$ cat src/rtl/burst_arbiter.sv
// Round-robin arbiter that hands one shared burst slave port to one of two
// masters for the duration of a whole write or read burst.
module burst_arbiter #(
  parameter int DATA_W = 32,
  parameter int ADDR_W = 4,
  parameter int LEN_W  = 4
) (
  input  logic              clock,
  input  logic              reset,
  input  logic              io_m0_wr,
  input  logic              io_m0_rd,
  input  logic [ADDR_W-1:0] io_m0_address,
  input  logic [LEN_W-1:0]  io_m0_length,
  input  logic [DATA_W-1:0] io_m0_wdata,
  output logic [DATA_W-1:0] io_m0_rdata,
  output logic              io_m0_ready,
  output logic              io_m0_rddatavalid,
  output logic              io_m0_grant,
  input  logic              io_m1_wr,
  input  logic              io_m1_rd,
  input  logic [ADDR_W-1:0] io_m1_address,
  input  logic [LEN_W-1:0]  io_m1_length,
  input  logic [DATA_W-1:0] io_m1_wdata,
  output logic [DATA_W-1:0] io_m1_rdata,
  output logic              io_m1_ready,
  output logic              io_m1_rddatavalid,
  output logic              io_m1_grant,
  output logic              io_s_wr,
  output logic              io_s_rd,
  output logic [ADDR_W-1:0] io_s_address,
  output logic [LEN_W-1:0]  io_s_length,
  output logic [DATA_W-1:0] io_s_wdata,
  input  logic [DATA_W-1:0] io_s_rdata,
  input  logic              io_s_ready,
  input  logic              io_s_rddatavalid
);

  typedef enum logic [1:0] {IDLE, CMD, WRITE, READ} state_t;

  localparam logic [LEN_W:0] ONE = (LEN_W+1)'(1);

  state_t            state;
  logic              owner;
  logic              pointer;
  logic [LEN_W:0]    remaining;
  logic              grant0;
  logic              grant1;
  logic              cmd_wr;
  logic              cmd_rd;
  logic [ADDR_W-1:0] cmd_address;
  logic [LEN_W-1:0]  cmd_length;

  logic              req0;
  logic              req1;
  logic              winner;
  logic              win_wr;
  logic [ADDR_W-1:0] win_address;
  logic [LEN_W-1:0]  win_length;
  logic              owner_req;
  logic [LEN_W:0]    beats;

  assign req0        = io_m0_wr | io_m0_rd;
  assign req1        = io_m1_wr | io_m1_rd;
  assign winner      = (req0 & req1) ? pointer : req1;
  assign win_wr      = winner ? io_m1_wr : io_m0_wr;
  assign win_address = winner ? io_m1_address : io_m0_address;
  assign win_length  = winner ? io_m1_length : io_m0_length;
  assign owner_req   = owner ? req1 : req0;
  assign beats       = (cmd_length == '0) ? ONE : {1'b0, cmd_length};

  // Command fields are captured when the burst is granted so they stay stable while the slave stalls.
  always_ff @(posedge clock) begin
    if (reset) begin
      state       <= IDLE;
      owner       <= 1'b0;
      pointer     <= 1'b0;
      remaining   <= '0;
      grant0      <= 1'b0;
      grant1      <= 1'b0;
      cmd_wr      <= 1'b0;
      cmd_rd      <= 1'b0;
      cmd_address <= '0;
      cmd_length  <= '0;
    end else begin
      case (state)
        IDLE: begin
          if (req0 | req1) begin
            state       <= CMD;
            owner       <= winner;
            grant0      <= ~winner;
            grant1      <= winner;
            cmd_wr      <= win_wr;
            cmd_rd      <= ~win_wr;
            cmd_address <= win_address;
            cmd_length  <= win_length;
          end
        end
        CMD: begin
          if (io_s_ready) begin
            pointer     <= ~owner;
            cmd_wr      <= 1'b0;
            cmd_rd      <= 1'b0;
            cmd_address <= '0;
            cmd_length  <= '0;
            if (cmd_wr) begin
              remaining <= beats - ONE;
              if (beats == ONE) begin
                state  <= IDLE;
                grant0 <= 1'b0;
                grant1 <= 1'b0;
              end else begin
                state <= WRITE;
              end
            end else begin
              remaining <= beats;
              state     <= READ;
            end
          end else if (!owner_req) begin
            state       <= IDLE;
            grant0      <= 1'b0;
            grant1      <= 1'b0;
            cmd_wr      <= 1'b0;
            cmd_rd      <= 1'b0;
            cmd_address <= '0;
            cmd_length  <= '0;
          end
        end
        WRITE: begin
          if (io_s_ready) begin
            remaining <= remaining - ONE;
            if (remaining == ONE) begin
              state  <= IDLE;
              grant0 <= 1'b0;
              grant1 <= 1'b0;
            end
          end
        end
        READ: begin
          if (io_s_rddatavalid) begin
            remaining <= remaining - ONE;
            if (remaining == ONE) begin
              state  <= IDLE;
              grant0 <= 1'b0;
              grant1 <= 1'b0;
            end
          end
        end
        default: state <= IDLE;
      endcase
    end
  end

  assign io_m0_grant       = grant0;
  assign io_m1_grant       = grant1;
  assign io_m0_rdata       = io_s_rdata;
  assign io_m1_rdata       = io_s_rdata;
  assign io_m0_ready       = io_s_ready & grant0;
  assign io_m1_ready       = io_s_ready & grant1;
  assign io_m0_rddatavalid = io_s_rddatavalid & grant0 & (state == READ);
  assign io_m1_rddatavalid = io_s_rddatavalid & grant1 & (state == READ);
  assign io_s_wr           = cmd_wr;
  assign io_s_rd           = cmd_rd;
  assign io_s_address      = cmd_address;
  assign io_s_length       = cmd_length;
  assign io_s_wdata        = ((state == CMD) || (state == WRITE)) ?
                             (owner ? io_m1_wdata : io_m0_wdata) : '0;

endmodule

$ cat config.mk
export PLATFORM = ihp-sg13g2
export DESIGN_NAME = burst_arbiter
export DESIGN_NICKNAME = d
export VERILOG_FILES = /design/src/rtl/burst_arbiter.sv
export SDC_FILE = /design/constraint.sdc
export NUM_CORES = 1
export LEC_CHECK = 0
export BUFFER_PORTS_ARGS = -buffer_cell sg13g2_buf_2
export CORE_MARGIN = 20
export CORE_UTILIZATION = 36
export DETAILED_ROUTE_END_ITERATION = 8
export PLACE_DENSITY_LB_ADDON = 0.1
export SLEW_MARGIN = 20
export SYNTH_ARGS = -nofsm -noshare
export SYNTH_HDL_FRONTEND = slang
export SYNTH_SLANG_ARGS = --single-unit
$ cat constraint.sdc
create_clock -name clock -period 1 [get_ports clock]
set_input_delay 0.2 -clock clock [delete_from_list [all_inputs] [get_ports clock]]
set_output_delay 0.2 -clock clock [all_outputs]
set_load 0.01 [all_outputs]
==> results.toml, run 1 <==
[synthesis]
yosysWarnings = 1
synth_comb_area_leader = "simple AND/OR/NAND/NOR gates"
synth-seq-area-share_pct = 27.1
synthDistinctLibCells = 32
synth_area_sq_mm = 0.00380
ys_ff_latch = 21
synth_ff_type = "dfrbpq_1"
synth_compound_area_share_pct = 18.6
synth_cells = 332
avgSynthCellArea_sq_um = 11.5
synth_mux_area_share_pct = 4.29
yosys.area_share.xor_xnor_pct = 1.53
synth-simple-area-share_pct = 28.8

[setup_path]
critPathCaptureType = "flop"
cp_max_fo = 5
cp.required_ps = 1070
critPathLaunchType = "flop"
critical_path_class = "flop to flop"
crit_arrival_ps = 1170

[global_route]
grt_usage_pct = 7.49
grt_overflow = 0
grt_pass1_wl_um = 16800
grt_max_degree = 9
grt_pass1_vias = 2566
antenna_found_initial = 0

[layout]
post_layout_nonfiller_instances = 484
syn2layout_area_growth_pct = 43.8
final_cell_mix = "buf_2 (152), nand2_1 (51), buf_1 (40)"
num_antenna_cells = 0
final_common_cell = "buf_2"
register_area_sq_mm = 0.00103
fillers = 658
drive_above_1_share_pct = 42.4
nets = 603
multi_input_area_sq_mm = 0.00216

[cts]
clk_latency_ps = 200
cts_hold_buffers = 0
cts_buffer_depth = 2
cts_buffers = 5
cts_root_buf = "buf_4"
htree_num_levels = 2
path_clk_slew_ps = 50
cts.sinks = 21
cts_tree = "done"

[power_and_ir_drop]
finalPower_w = 0.00388
p_sw_share_pct = 33.1
p_int_w = 0.00260
combPwrFrac_pct = 53.2
p_leak_nw = 308
peakVddDrop_v = 0.00709
p_switching_w = 0.00128
p_per_area_mw_per_mm2 = 710
seq_power_share_pct = 36.5
p_clk_share_pct = 10.3

[routing]
first_iter_violations = 109
routed_wl_um = 11300
drc = 0
wire_per_inst_um = 23.3
antenna_left = 0
drtPass1Iterations = 4
via_count = 2438
via_per_inst = 5.04

[sta]
rsz0062_at_grt = "true"
drv_fanout = 0
slew_viol_final = 0
max_slew_margin_pct = 91.4
clock_skew_ps = 2.70
period_needed_ps = 1100
setup_viol = 51
hold_viol_final = 0
whs_ps = 194
timing.final.crit_share_pct = 110
setup_slack_ps = -102
worst_pin_slew_ps = 216
max_freq_mhz = 907

[placed_design]
io_buffers = 135
place_inst = 468
gp_congestion = 0.566
dpl.hpwl_um = 9510

[run_status]
outcome = "complete, but fails checks"
violations = "setup timing"

[floorplanning]
io_pins = 232
die-area_sq_mm = 0.0204
tap_cells = 0
start_util_pct = 37.8
num_rows = 26
dieHeight_um = 143
die_width_um = 143
coreArea_sq_mm = 0.0100

[flow_run]
maxCapViolations = 0

[min_path]
holdCritPathClass = "input pin to flop"
per-stage QoR:
stage | setup TNS, ps | setup slack, ps | util [%] | area, sq um
2_1_floorplan | 0 | 14.3 | - | 3950
3_3_place_gp | -905 | -59.6 | 50.4 | 5070
3_5_place_dp | -1060 | -66.5 | 50.4 | 5070
4_1_cts | -5240 | -134 | 54.1 | 5430
5_1_grt | -7440 | -189 | 54.4 | 5470
6_report | -3290 | -102 | 54.4 | 5470
cells by family (layout without fill, tap and decap cells):
kind of cell | after synthesis | in the layout
AO/OA/AOI/OAI | 74 | 74
XOR/XNOR | 4 | 4
buffers and inverters | 96 | 228
flip-flops | 21 | 21
multiplexers | 9 | 9
other | 1 | 21
AND/OR/NAND/NOR | 127 | 127
sequential cells by signal (all words and copies together) (netlist names):
name / flops
state: 2
pointer: 1
io_s_length: 4
io_m1_grant: 1
remaining: 5
io_s_wr: 1
io_m0_grant: 1
owner: 1
io_s_rd: 1
io_s_address: 4
per-layer routing:
metal	wire length, um	track usage (%)
Metal5	0	0
Metal4	110	0.186
Metal3	5380	12.5
Metal2	5810	17.9
worst paths after layout:
path	depth (start not counted)	slack, ps	startpoint	to
max reg2reg	6	-100	state[0]	remaining[4]
min reg2reg	2	300	io_s_rd	io_s_rd
max	6	-100	state[0]	remaining[4]
min	2	190	reset	state[0]
Yosys cell counts (3+ instances only):
cell type   n  area [sq um]
and2_1      3          27.2
a21oi_1    45           408
or2_1       4          36.3
inv_1      15          81.6
nand2_1    51           370
a221oi_1    3          43.5
a21o_1      3          38.1
xnor2_1     4          58.1
dfrbpq_1   21          1030
o21ai_1    18           163
mux2_1      9           163
nand2b_1   35           318
a22oi_1     5          54.2
nor2_1     14           102
nand4_1     3          32.7
buf_1      76           552
power by group through the flow:
stage / Clock (W) / Combinational (W) / Sequential, W
3_3_place_gp: 0 / 0.00176 / 0.00143
5_1_grt: 0.000451 / 0.00226 / 0.00143
6_report: 0.000401 / 0.00207 / 0.00141
4_1_cts: 0.000415 / 0.00203 / 0.00142
3_5_place_dp: 0 / 0.00176 / 0.00144
2_1_floorplan: 0 / 0.000981 / 0.00144
worst max-delay path: stages (launching register included):
cell and delay (ps):
dfrbpq_2 200, buf_2 100, mux2_1 150, a22oi_1 90, nor4_2 200, xnor2_1 140, nor3_2 100
what timing repair did:
item / 4_1_cts / 5_1_grt
pin swaps: 3 / 13
setup buffers: 20 / 2
cloned: 0 / 0
setup endpoints to repair: 48 / 53
gates resized for setup: 41 / 9
final cells by class:
class | count | share of cell area (%)
clock buffer | 5 | 1.33
multi-input combinational | 214 | 39.5
sequential | 21 | 18.9
clock inverter | 3 | 0.299
inverter | 15 | 1.53
timing repair buffer | 205 | 35.6
tie | 21 | 2.79
No activity file was read; power rests on OpenSTA's default activity.
==> run 2, diff against run 1 <==
- CORE_UTILIZATION: 36 -> 30
==> run 2 against run 1 <==
  * Highest routed layer unchanged
  * Critical path type is now flop to primary output
  * Cell count up 1.4%
  * Via count increased by 0.25%
  * Maximum frequency up 0.30%
  * The flow still finishes with violations (setup timing)
  * Critical path depth did not move
  * Combinational power is 12% higher
  * Hold slack gained 13 ps
  * Setup slack improved by 3.3 ps
==> results.toml, run 2 (same netlist as run 1, synthesis figures left out) <==
[layout]
final_util_pct = 47.3
nets = 610
fin_area_sq_mm = 0.00583
num_antenna_cells = 0
largest_register_ffs = 5
final_common_cell = "buf_2"
syn2layout_area_growth_pct = 53.2
drive_above_1_share_pct = 44.8
largest_register = "remaining"
final_cell_mix = "buf_2 (147), nand2_1 (51), buf_1 (43)"

[sta]
hold_viol_final = 0
drv_fanout = 0
rsz0062_at_grt = "true"
timing.final.crit_share_pct = 110
slew_viol_final = 0
max_freq_mhz = 910
setup_viol = 50
tns_ps = -2960
period_needed_ps = 1100
clock_skew_ps = 3.51
setup_slack_ps = -98.8
worst_pin_slew_ps = 203
max_slew_margin_pct = 91.9

[routing]
dr_wl_metal3_um = 5150
wire_per_inst_um = 23.5
via_count = 2444
routed_wl_um = 11500
via_per_inst = 4.98
first_iter_violations = 60
drtPass1Iterations = 4
wl_metal2_um = 6290
antenna_left = 0
wl_metal4_um = 81
drc = 0

[global_route]
antenna_found_initial = 0
grt_max_degree = 9
grt_pass1_wl_um = 17000
grt_overflow = 0
grt_pass1_vias = 2636
grt_usage_pct = 6.37

[cts]
path_clk_slew_ps = 50
cts.sinks = 21
cts_tree = "done"
cts_buffer_depth = 2
cts_hold_buffers = 0
cts_root_buf = "buf_4"
clk_latency_ps = 190
htree_num_levels = 2
cts_buffers = 5

[power_and_ir_drop]
p_per_area_mw_per_mm2 = 710
p_leak_nw = 442
peakVddDrop_v = 0.00712
finalPower_w = 0.00414

[floorplanning]
die-area_sq_mm = 0.0233
tap_cells = 0
die_width_um = 153
num_rows = 29
start_util_pct = 30.9
coreArea_sq_mm = 0.0123
io_pins = 232
dieHeight_um = 153

[placed_design]
gp_congestion = 0.590
io_buffers = 135
dpl.hpwl_um = 9540
dpl_cell_area_sq_mm = 0.00520

[setup_path]
critPathSlowestCell = "dfrbpq_2"
rr_startpoint = "state[0]"
critPathLaunchType = "flop"
cp_cell_sequence = "buf_8, buf_16, buf_8, nand2b_1, a21oi_2, buf_2"
cp_common_cell = "buf_8"
slowest_delay_ps = 200
critical_path_class = "flop to primary output"
cp_max_fo = 8
cp.required_ps = 800
critPathCaptureType = "primary output"
crit_arrival_ps = 900
critPathLaunch = "owner"
reg2reg_slack_ps = -50

[min_path]
hold_path_startpoint = "reset"
holdCritPathClass = "input pin to flop"

[run_status]
outcome = "complete, but fails checks"
violations = "setup timing"

[flow_run]
maxCapViolations = 0
==> run 2: cell types whose count changed in the layout (fill, tap and decap cells not counted), moves of 2 or more <==
cell / delta
a21oi_2: +8
buf_1: +3
buf_16: +4
buf_2: -5
a21oi_1: -8
buf_4: -2
buf_8: +7
==> run 2: final timing paths <==
kind,cells after the start,endpoint
max,6,io_s_wdata[15]
min,2,remaining[3]
max reg2reg,6,remaining[3]
min reg2reg,2,io_s_address[3]
==> run 2: cell type report <==
| type | instances | area [sq um] |
|---|---|---|
| fill | 798 | 6490 |
| timing repair buffer | 212 | 2240 |
| multi-input combinational | 214 | 2220 |
| sequential | 21 | 1030 |
| tie | 21 | 152 |
| inverter | 15 | 83.5 |
| clock buffer | 5 | 72.6 |
| clock inverter | 3 | 16.3 |
==> run 2: critical path, delay by kind of cell (launching register included) <==
kind | cells | cell delay [ps]
buf+inv | 4 | 340
flops | 1 | 200
compound gates | 1 | 70
simple gates | 1 | 100
==> run 2: per-layer routing <==
layer   global-route usage (%)  part of all wire [%]  vias to the layer above
Metal4                   0.157                  0.70                        0
Metal1                       -                     -                     1345
Metal2                    15.1                    55                     1071
Metal5                       0                     0                        -
Metal3                    10.7                    45                       28
==> run 2: report_power, final <==
group | internal [W] | switching (W) | total [W]
sequential | 0.00134 | 0.0000724 | 0.00142
combinational | 0.00125 | 0.00107 | 0.00232
clock | 0.000194 | 0.000207 | 0.000401
total | 0.00279 | 0.00135 | 0.00414
==> run 2: per-stage QoR <==
| step | std cells | setup WS (ps) | hold slack [ps] |
|---|---|---|---|
| floorplan | 352 | 14.3 | 301 |
| global placement | 468 | -58.6 | 287 |
| detailed placement | 468 | -70.6 | 288 |
| CTS | 489 | -104 | 197 |
| global route | 491 | -159 | 215 |
| finish | 491 | -98.8 | 207 |
==> run 2: timing repair <==
action / 4_1_cts / 5_1_grt
pin swaps: 18 / 20
cloned: 0 / 0
setup endpoints to repair: 50 / 52
setup buffers: 14 / 4
resized for setup: 38 / 31
==> run 3, diff against run 2 <==
- BUFFER_PORTS_ARGS: -buffer_cell sg13g2_buf_2 -> default
- CORE_MARGIN: 20 -> 22
- DONT_BUFFER_PORTS: default -> 1
==> run 3 against run 2 <==
  * Largest power group unchanged
  * Combinational power fell by 22%
  * The run still ends with setup timing unresolved
  * Sequential cell count unchanged
  * Critical path type unchanged
  * First-iteration DRC count increased by 83%
  * Clock-buffer cell count unchanged
  * Cell area fell by 22%
  * Sequential share of layout area rose by 5.1 points
  * Highest routed layer unchanged
  * Sequential power barely moved
==> results.toml, run 3 (same netlist as run 1, synthesis figures left out) <==
[placed_design]
dpl.hpwl_um = 8620
gp_congestion = 0.603
place_inst = 327
io_buffers = 0

[setup_path]
critPathSlowestCell = "dfrbpq_2"
critPathTopFamily = "buffers and inverters"
rr_worst_depth = 7
cp_common_cell = "buf_16"
cp_max_fo = 8
critPathCaptureType = "primary output"
cp.required_ps = 800
crit_arrival_ps = 890
rr_startpoint = "owner"
critPathLaunchType = "flop"
worst-path-buf-inv = 4
slowest_delay_ps = 200
critical_path_class = "flop to primary output"
reg2reg_slack_ps = -40
cp_cell_sequence = "buf_8, buf_16, buf_16, buf_16, nand2b_1, a21oi_2"
r2r-end = "io_s_address[0]"

[power_and_ir_drop]
seq_power_share_pct = 39.2
p_per_area_mw_per_mm2 = 805
p_sw_share_pct = 34.3
p_leak_nw = 507
combPwrFrac_pct = 49.3
p_switching_w = 0.00125
peakVddDrop_v = 0.00862
p_int_w = 0.00239
p_clk_share_pct = 11.4

[global_route]
antenna_found_initial = 0
grt_overflow = 0
grt_max_degree = 14
grt_usage_pct = 5.54
grt_pass1_vias = 2029
grt_pass1_wl_um = 14700

[cts]
clk_latency_ps = 200
cts_buffers = 5
htree_num_levels = 2
cts.sinks = 21
cts_root_buf = "buf_4"
path_clk_slew_ps = 50
cts_hold_buffers = 0
cts_tree = "done"
cts_buffer_depth = 2

[routing]
antenna_left = 0
dr_wl_metal3_um = 5190
via_count = 1968
wire_per_inst_um = 30.3
routed_wl_um = 10600
wl_metal2_um = 5380
drc = 0
first_iter_violations = 110
wl_metal4_um = 71
drtPass1Iterations = 4
via_per_inst = 5.61

[sta]
drv_fanout = 0
timing.final.crit_share_pct = 109
period_needed_ps = 1090
rsz0062_at_grt = "true"
setup_viol = 46
hold_viol_final = 0
worst_pin_slew_ps = 206
clock_skew_ps = 5.15
setup_slack_ps = -88.6
max_slew_margin_pct = 91.8
slew_viol_final = 0
max_freq_mhz = 919

[min_path]
holdCritPathClass = "input pin to flop"
hold_path_startpoint = "reset"
hold_end = "io_m1_grant"
hold_path_depth = 1

[layout]
largest_register_ffs = 5
final_util_pct = 36.7
final_cell_mix = "nand2_1 (44), buf_1 (42), a21oi_2 (36)"
final_common_cell = "nand2_1"
post_layout_nonfiller_instances = 351
drive_above_1_share_pct = 25.4
syn2layout_area_growth_pct = 18.9
largest_register = "remaining"
num_antenna_cells = 0
nets = 470

[floorplanning]
die_width_um = 157
io_pins = 232
num_rows = 29
dieHeight_um = 157
die-area_sq_mm = 0.0245
coreArea_sq_mm = 0.0123
start_util_pct = 30.9
tap_cells = 0

[run_status]
outcome = "complete, but fails checks"
violations = "setup timing"

[flow_run]
maxCapViolations = 0
## run 3: changes by cell type in the layout (fill, tap and decap cells not counted), moves of 3 or more
cell / delta
buf_8: -3
nand2_1: -7
a21oi_2: +3
buf_2: -136
a21oi_1: -3
nand2_2: +7
## run 3: worst max-delay path by stage
stage,from,end,slack [ps],depth (start not counted)
2_1_floorplan,state[0],remaining[4],10,6
3_3_place_gp,state[0],remaining[0],-50,5
3_5_place_dp,owner,io_s_wdata[20],-150,6
4_1_cts,owner,io_s_wdata[25],-100,6
5_1_grt,owner,io_s_wdata[25],-150,6
6_report,owner,io_s_wdata[28],-90,6
## run 3: area by class of cell
class                           instances  area (sq um)
Clock buffer                            5          72.6
Timing Repair Buffer                   72           900
Inverter                               15          81.6
Multi-Input combinational cell        214          2270
Clock inverter                          3          16.3
Tie cell                               21           152
Fill cell                             834          7790
Sequential cell                        21          1030
## run 3: through the flow
stage | area, sq um | hold slack, ps | setup TNS [ps] | total power [W] | setup WS (ps)
floorplan | 3950 | 301 | 0 | 0.00243 | 14.3
global placement | 3770 | 267 | -1200 | 0.00275 | -48.1
detailed placement | 3780 | 270 | -2940 | 0.00276 | -146
CTS | 4440 | 47.8 | -2400 | 0.00361 | -99.1
global route | 4520 | 31.1 | -5070 | 0.00389 | -150
finish | 4520 | 45.8 | -1610 | 0.00364 | -88.6
## run 3: power by group through the flow
stage               Sequential, W  Clock (W)  Combinational (W)
floorplan                 0.00144          0           0.000981
global placement          0.00145          0            0.00130
detailed placement        0.00146          0            0.00130
CTS                       0.00143   0.000444            0.00173
global route              0.00145   0.000475            0.00196
finish                    0.00143   0.000416            0.00180
## run 3: what timing repair did
action / CTS / global route
resized for setup: 69 / 18
cloned: 0 / 0
setup endpoints to repair: 43 / 53
pin swaps: 43 / 14
setup buffers: 17 / 4
## run 3: routing by layer
metal   part of all wire (%)  global-route usage (%)
Metal2                    51                    12.9
Metal3                    49                    9.54
Metal4                  0.67                  0.0759
Metal5                     0                       0
